$ cat src/rtl/regfile_wb_arbiter.sv
// Round-robin arbiter sharing the register file write port among NUM_REQ writeback sources.
// Optional same-cycle read bypass of the committing write is enabled by defining RF_WB_BYPASS_EN.
module regfile_wb_arbiter #(
  parameter int NUM_REQ = 3,
  parameter int DATA_W  = 32,
  parameter int ADDR_W  = 5
) (
  input  logic                      clk,
  input  logic                      rst,
  input  logic [NUM_REQ-1:0]        req_valid,
  input  logic [NUM_REQ*ADDR_W-1:0] req_addr,
  input  logic [NUM_REQ*DATA_W-1:0] req_data,
  output logic [NUM_REQ-1:0]        req_ready,
  output logic [ADDR_W-1:0]         writeRegSel,
  output logic [DATA_W-1:0]         writeData,
  output logic                      writeEn,
  output logic                      err
`ifdef RF_WB_BYPASS_EN
  ,
  input  logic [2*ADDR_W-1:0]       byp_sel,
  output logic [1:0]                byp_hit,
  output logic [2*DATA_W-1:0]       byp_data
`endif
);

  localparam int PTR_W = $clog2(NUM_REQ);

  logic [PTR_W-1:0]          r_rr_ptr;
  logic                      r_write_en;
  logic [ADDR_W-1:0]         r_write_sel;
  logic [DATA_W-1:0]         r_write_data;
  logic                      r_err;
  logic [NUM_REQ-1:0]        r_pend;
  logic [NUM_REQ*ADDR_W-1:0] r_pend_addr;
  logic [NUM_REQ*DATA_W-1:0] r_pend_data;

  logic                      w_found;
  logic                      w_grant;
  logic [PTR_W-1:0]          w_grant_idx;
  logic [ADDR_W-1:0]         w_grant_addr;
  logic [DATA_W-1:0]         w_grant_data;
  logic [NUM_REQ-1:0]        w_viol;

  function automatic logic [PTR_W-1:0] wrap_add(input logic [PTR_W-1:0] base, input int offs);
    int sum;
    sum = int'(base) + offs;
    if (sum >= NUM_REQ) sum = sum - NUM_REQ;
    return PTR_W'(sum);
  endfunction

  // Scan from the farthest offset down so the valid requester closest to rr_ptr wins.
  always_comb begin
    w_found     = 1'b0;
    w_grant_idx = '0;
    for (int k = NUM_REQ - 1; k >= 0; k--) begin
      if (req_valid[wrap_add(r_rr_ptr, k)]) begin
        w_found     = 1'b1;
        w_grant_idx = wrap_add(r_rr_ptr, k);
      end
    end
  end

  assign w_grant      = w_found & rst;
  assign w_grant_addr = req_addr[w_grant_idx*ADDR_W +: ADDR_W];
  assign w_grant_data = req_data[w_grant_idx*DATA_W +: DATA_W];

  genvar gi;
  generate
    for (gi = 0; gi < NUM_REQ; gi++) begin : g_req
      assign req_ready[gi] = w_grant & (w_grant_idx == PTR_W'(gi));
      // A requester left waiting last cycle must still present the same request now.
      assign w_viol[gi] = r_pend[gi] &
                          (~req_valid[gi] |
                           (req_addr[gi*ADDR_W +: ADDR_W] != r_pend_addr[gi*ADDR_W +: ADDR_W]) |
                           (req_data[gi*DATA_W +: DATA_W] != r_pend_data[gi*DATA_W +: DATA_W]));
    end
  endgenerate

  always_ff @(posedge clk) begin
    if (!rst) begin
      r_rr_ptr     <= '0;
      r_write_en   <= 1'b0;
      r_write_sel  <= '0;
      r_write_data <= '0;
    end else begin
      r_write_en <= w_grant & (w_grant_addr != '0);
      if (w_grant) begin
        r_write_sel  <= w_grant_addr;
        r_write_data <= w_grant_data;
        r_rr_ptr     <= wrap_add(w_grant_idx, 1);
      end
    end
  end

  always_ff @(posedge clk) begin
    if (!rst) begin
      r_pend <= '0;
      r_err  <= 1'b0;
    end else begin
      r_pend <= req_valid & ~req_ready;
      if (|w_viol) r_err <= 1'b1;
    end
    r_pend_addr <= req_addr;
    r_pend_data <= req_data;
  end

  assign writeEn     = r_write_en;
  assign writeRegSel = r_write_sel;
  assign writeData   = r_write_data;
  assign err         = r_err;

`ifdef RF_WB_BYPASS_EN
  generate
    for (gi = 0; gi < 2; gi++) begin : g_byp
      assign byp_hit[gi] = r_write_en & (r_write_sel != '0) &
                           (r_write_sel == byp_sel[gi*ADDR_W +: ADDR_W]);
      assign byp_data[gi*DATA_W +: DATA_W] = r_write_data;
    end
  endgenerate
`endif

endmodule

$ cat config.mk
export PLATFORM = ihp-sg13g2
export DESIGN_NAME = regfile_wb_arbiter
export DESIGN_NICKNAME = d
export VERILOG_FILES = /design/src/rtl/regfile_wb_arbiter.sv
export SDC_FILE = /design/constraint.sdc
export NUM_CORES = 1
export LEC_CHECK = 0
export ABC_AREA = 1
export BUFFER_PORTS_ARGS = -buffer_cell sg13g2_buf_2
export CORE_MARGIN = 22
export CORE_UTILIZATION = 30
export CTS_CLUSTER_SIZE = 5
export DETAILED_ROUTE_END_ITERATION = 6
export PLACE_DENSITY_LB_ADDON = 0.1
export REMOVE_ABC_BUFFERS = 1
export SYNTH_ARGS = -nofsm -noshare
export SYNTH_HDL_FRONTEND = slang
export SYNTH_SLANG_ARGS = --single-unit
$ cat constraint.sdc
create_clock -name clk -period 2.8 [get_ports clk]
set_clock_uncertainty 0.15 [all_clocks]
set_input_delay 0.28 -clock clk [delete_from_list [all_inputs] [get_ports clk]]
set_output_delay 0.28 -clock clk [all_outputs]
set_load 0.02 [all_outputs]
==> results.yml <==
status:
  status: "finished with violations"
  violations: "fanout limit"
finish:
  layout_common_cells: "167 x inv_1, 157 x buf_2, 155 x dfrbpq_1, 155 x tiehi, 115 x dlygate4sd3_1"
  design_area_sq_um: 19000
  area_delta_synth_final_pct: 44.0
  mostFrequentLayoutCell: "inv_1"
  fin_nets: 1419
  antenna_cells: 0
  drive_gt1_frac: 0.180
sta:
  finalCriticalPeriod_ns: 2.37
  hold_viol_final: 0
  fin_crit_sh: 0.845
  max_freq_ghz: 0.423
  finalSetupTns_ns: 0
  maxSlewHeadroom: 0.807
  drv_fanout: 1
  setup_violations: 0
  rsz0062_at_grt: "no"
  worst_pin_slew_ns: 0.483
  maxSlewViolCount: 0
clocking:
  clk_transition_reported_paths_ns: 0.03
  clock_latency_ns: 0.37
  cts.htree.levels: 5
  cts.sinks: 155
  cts_setup_buffers: 0
  cts_resized: 0
  cts_buffers: 49
  root_buffer: "buf_8"
  cts-hold-fix-buffers: 115
  cts_max_path_buffers: 3
  cts_tree: "built"
route:
  top_layer: "Metal4"
  metal3_length_mm: 17.2
  via_per_inst: 4.92
  drt_iter0_markers: 222
  wire_per_inst_microns: 28.3
  metal2_length_mm: 19.4
  routed_wl_mm: 36.9
  post-route-drc-count: 0
  route.metal4.wl_microns: 310
  ant_nets: 0
  vias: 6422
  first_pass_iters: 4
synthesis:
  netlist_instances: 819
  ys.flop_type: "dfrbpq_1"
  ys_seq_area_frac: 0.575
  syn-cell-area_sq_um: 13200
  ys_ff_latch: 155
  synth.avg_cell_area_sq_um: 16.1
  yosysWarnings: 1
  ys_types: 29
placed_design:
  place_area_sq_um: 15600
  place.gp.congestion: 0.522
  portBuffers: 157
  hpwlAfterDp_mm: 30.6
worst_setup_path:
  end_kind: "output pin"
  cp_slowest_stage_delay_ns: 0.42
  required_ns: 2.37
  cpLargestDelayFamily: "simple AND/OR/NAND/NOR gates"
  critPathLaunchType: "primary input"
  path_cells: "dlygate4sd3_1 -> buf_2 -> nand3_1 -> nand2_2 -> nand2_2 -> nand2_2 -> nand3_1 -> nor2_1 -> buf_2"
  cp.depth: 9
  crit_arrival_ns: 1.94
  critPathSlowestCell: "nand3_1"
  crit_type: "primary input to output pin"
  cpMostUsedCell: "nand2_2"
  critPathMaxFanout: 8
  path_buf_inv: 3
  worstRegToRegCells: 11
grt:
  overflow: 0
  track_usage: 0.0777
  antenna_found_initial: 0
  grt_pass1_wl_mm: 54.2
  grt_pass1_vias: 7139
  grt_max_degree: 17
power:
  powerDensity_nw_per_um2: 336
  ir_drop_uv: 8780
  power_leakage_nw: 1650
hold_path:
  hold_depth: 2
  hold_class: "flip-flop to flip-flop"
floorplanning:
  start_util: 0.303
  fp-row-count: 55
  die_y_microns: 254
  dieWidth_microns: 254
  dieArea_sq_um: 64400
  core_area_sq_um: 43600
  pin_count: 158
  n_tap_cell: 0
job:
  cap_violations: 0
## state kept, by name, indices dropped and copies added, names as in the netlist
register,cells
r_pend_addr,15
err,1
r_pend,3
writeEn,1
r_rr_ptr,2
writeRegSel,5
r_pend_data,96
writeData,32
## cell type report
class | instances | area (sq um)
clock buffers | 49 | 1500
clock inverters | 5 | 27.2
inverters | 165 | 918
fillers | 2718 | 24600
multi-input cells | 478 | 4360
repair buffers | 299 | 3500
tie cells | 155 | 1120
flip-flops and latches | 155 | 7590
## report_power, final
| group | internal (mW) | total [mW] | switching (mW) |
|---|---|---|---|
| sequential | 3.13 | 3.18 | 0.0542 |
| combinational | 0.311 | 0.729 | 0.418 |
| clock | 1.70 | 2.49 | 0.785 |
| total | 5.14 | 6.40 | 1.26 |
## through the flow
step	total power, mW	hold WS, ns	setup slack, ns	util	std cells
finish	6.40	0.143	0.434	0.436	1306
global placement	3.84	0.139	0.553	0.358	1137
detailed placement	3.84	0.140	0.460	0.358	1137
CTS	6.44	0.148	0.396	0.436	1306
floorplan	3.53	0.146	0.851	-	953
global route	6.64	0.160	0.226	0.436	1306
## cell usage after synthesis, drive strengths merged (2+ instances only)
cell type,n,area [sq um]
a21oi,6,54.4
a221oi,3,43.5
a22oi,44,477
and3,2,25.4
buf,20,330
dfrbpq,155,7590
inv,165,918
nand2,137,1080
nand2b,56,508
nand3,49,445
nand4,29,316
nor2,65,475
nor2b,5,45.4
nor3,10,98.0
nor4,2,21.8
o21ai,45,408
xnor2,16,232
xor2,9,131
## metal layers
| layer | up-vias | global-route usage |
|---|---|---|
| Metal1 | 3530 | - |
| Metal2 | 2843 | 0.184 |
| Metal4 | 0 | 0 |
| Metal5 | - | 0 |
| Metal3 | 49 | 0.132 |
## final timing paths
check,startpoint,end,slack [ns]
worst max-delay path,req_valid[1],req_ready[0],0.43
worst min-delay path,writeData[3],writeData[3],0.14
worst max register to register,r_rr_ptr[0],writeData[2],0.62
worst min register to register,writeData[3],writeData[3],0.14
## worst reg2reg max path, stage delays in order, from the launching register on
cell and delay (ns):
dfrbpq_1 0.22, nand3_1 0.23, nand2_2 0.08, nand2_2 0.06
nand2_2 0.09, nand3_1 0.42, inv_8 0.09, buf_1 0.21
buf_1 0.29, nand2_1 0.10, nand3_1 0.07, o21ai_1 0.05
## logic make-up (layout without fill, tap and decap cells)
group	after synthesis	after routing	synth area share
XOR/XNOR	25	25	0.0275
buffers and inverters	185	518	0.0945
other	1	155	0.000549
AO/OA/AOI/OAI	98	98	0.0745
flip-flops	155	155	0.575
AND/OR/NAND/NOR	355	355	0.228
No activity file was read; power rests on OpenSTA's default activity.
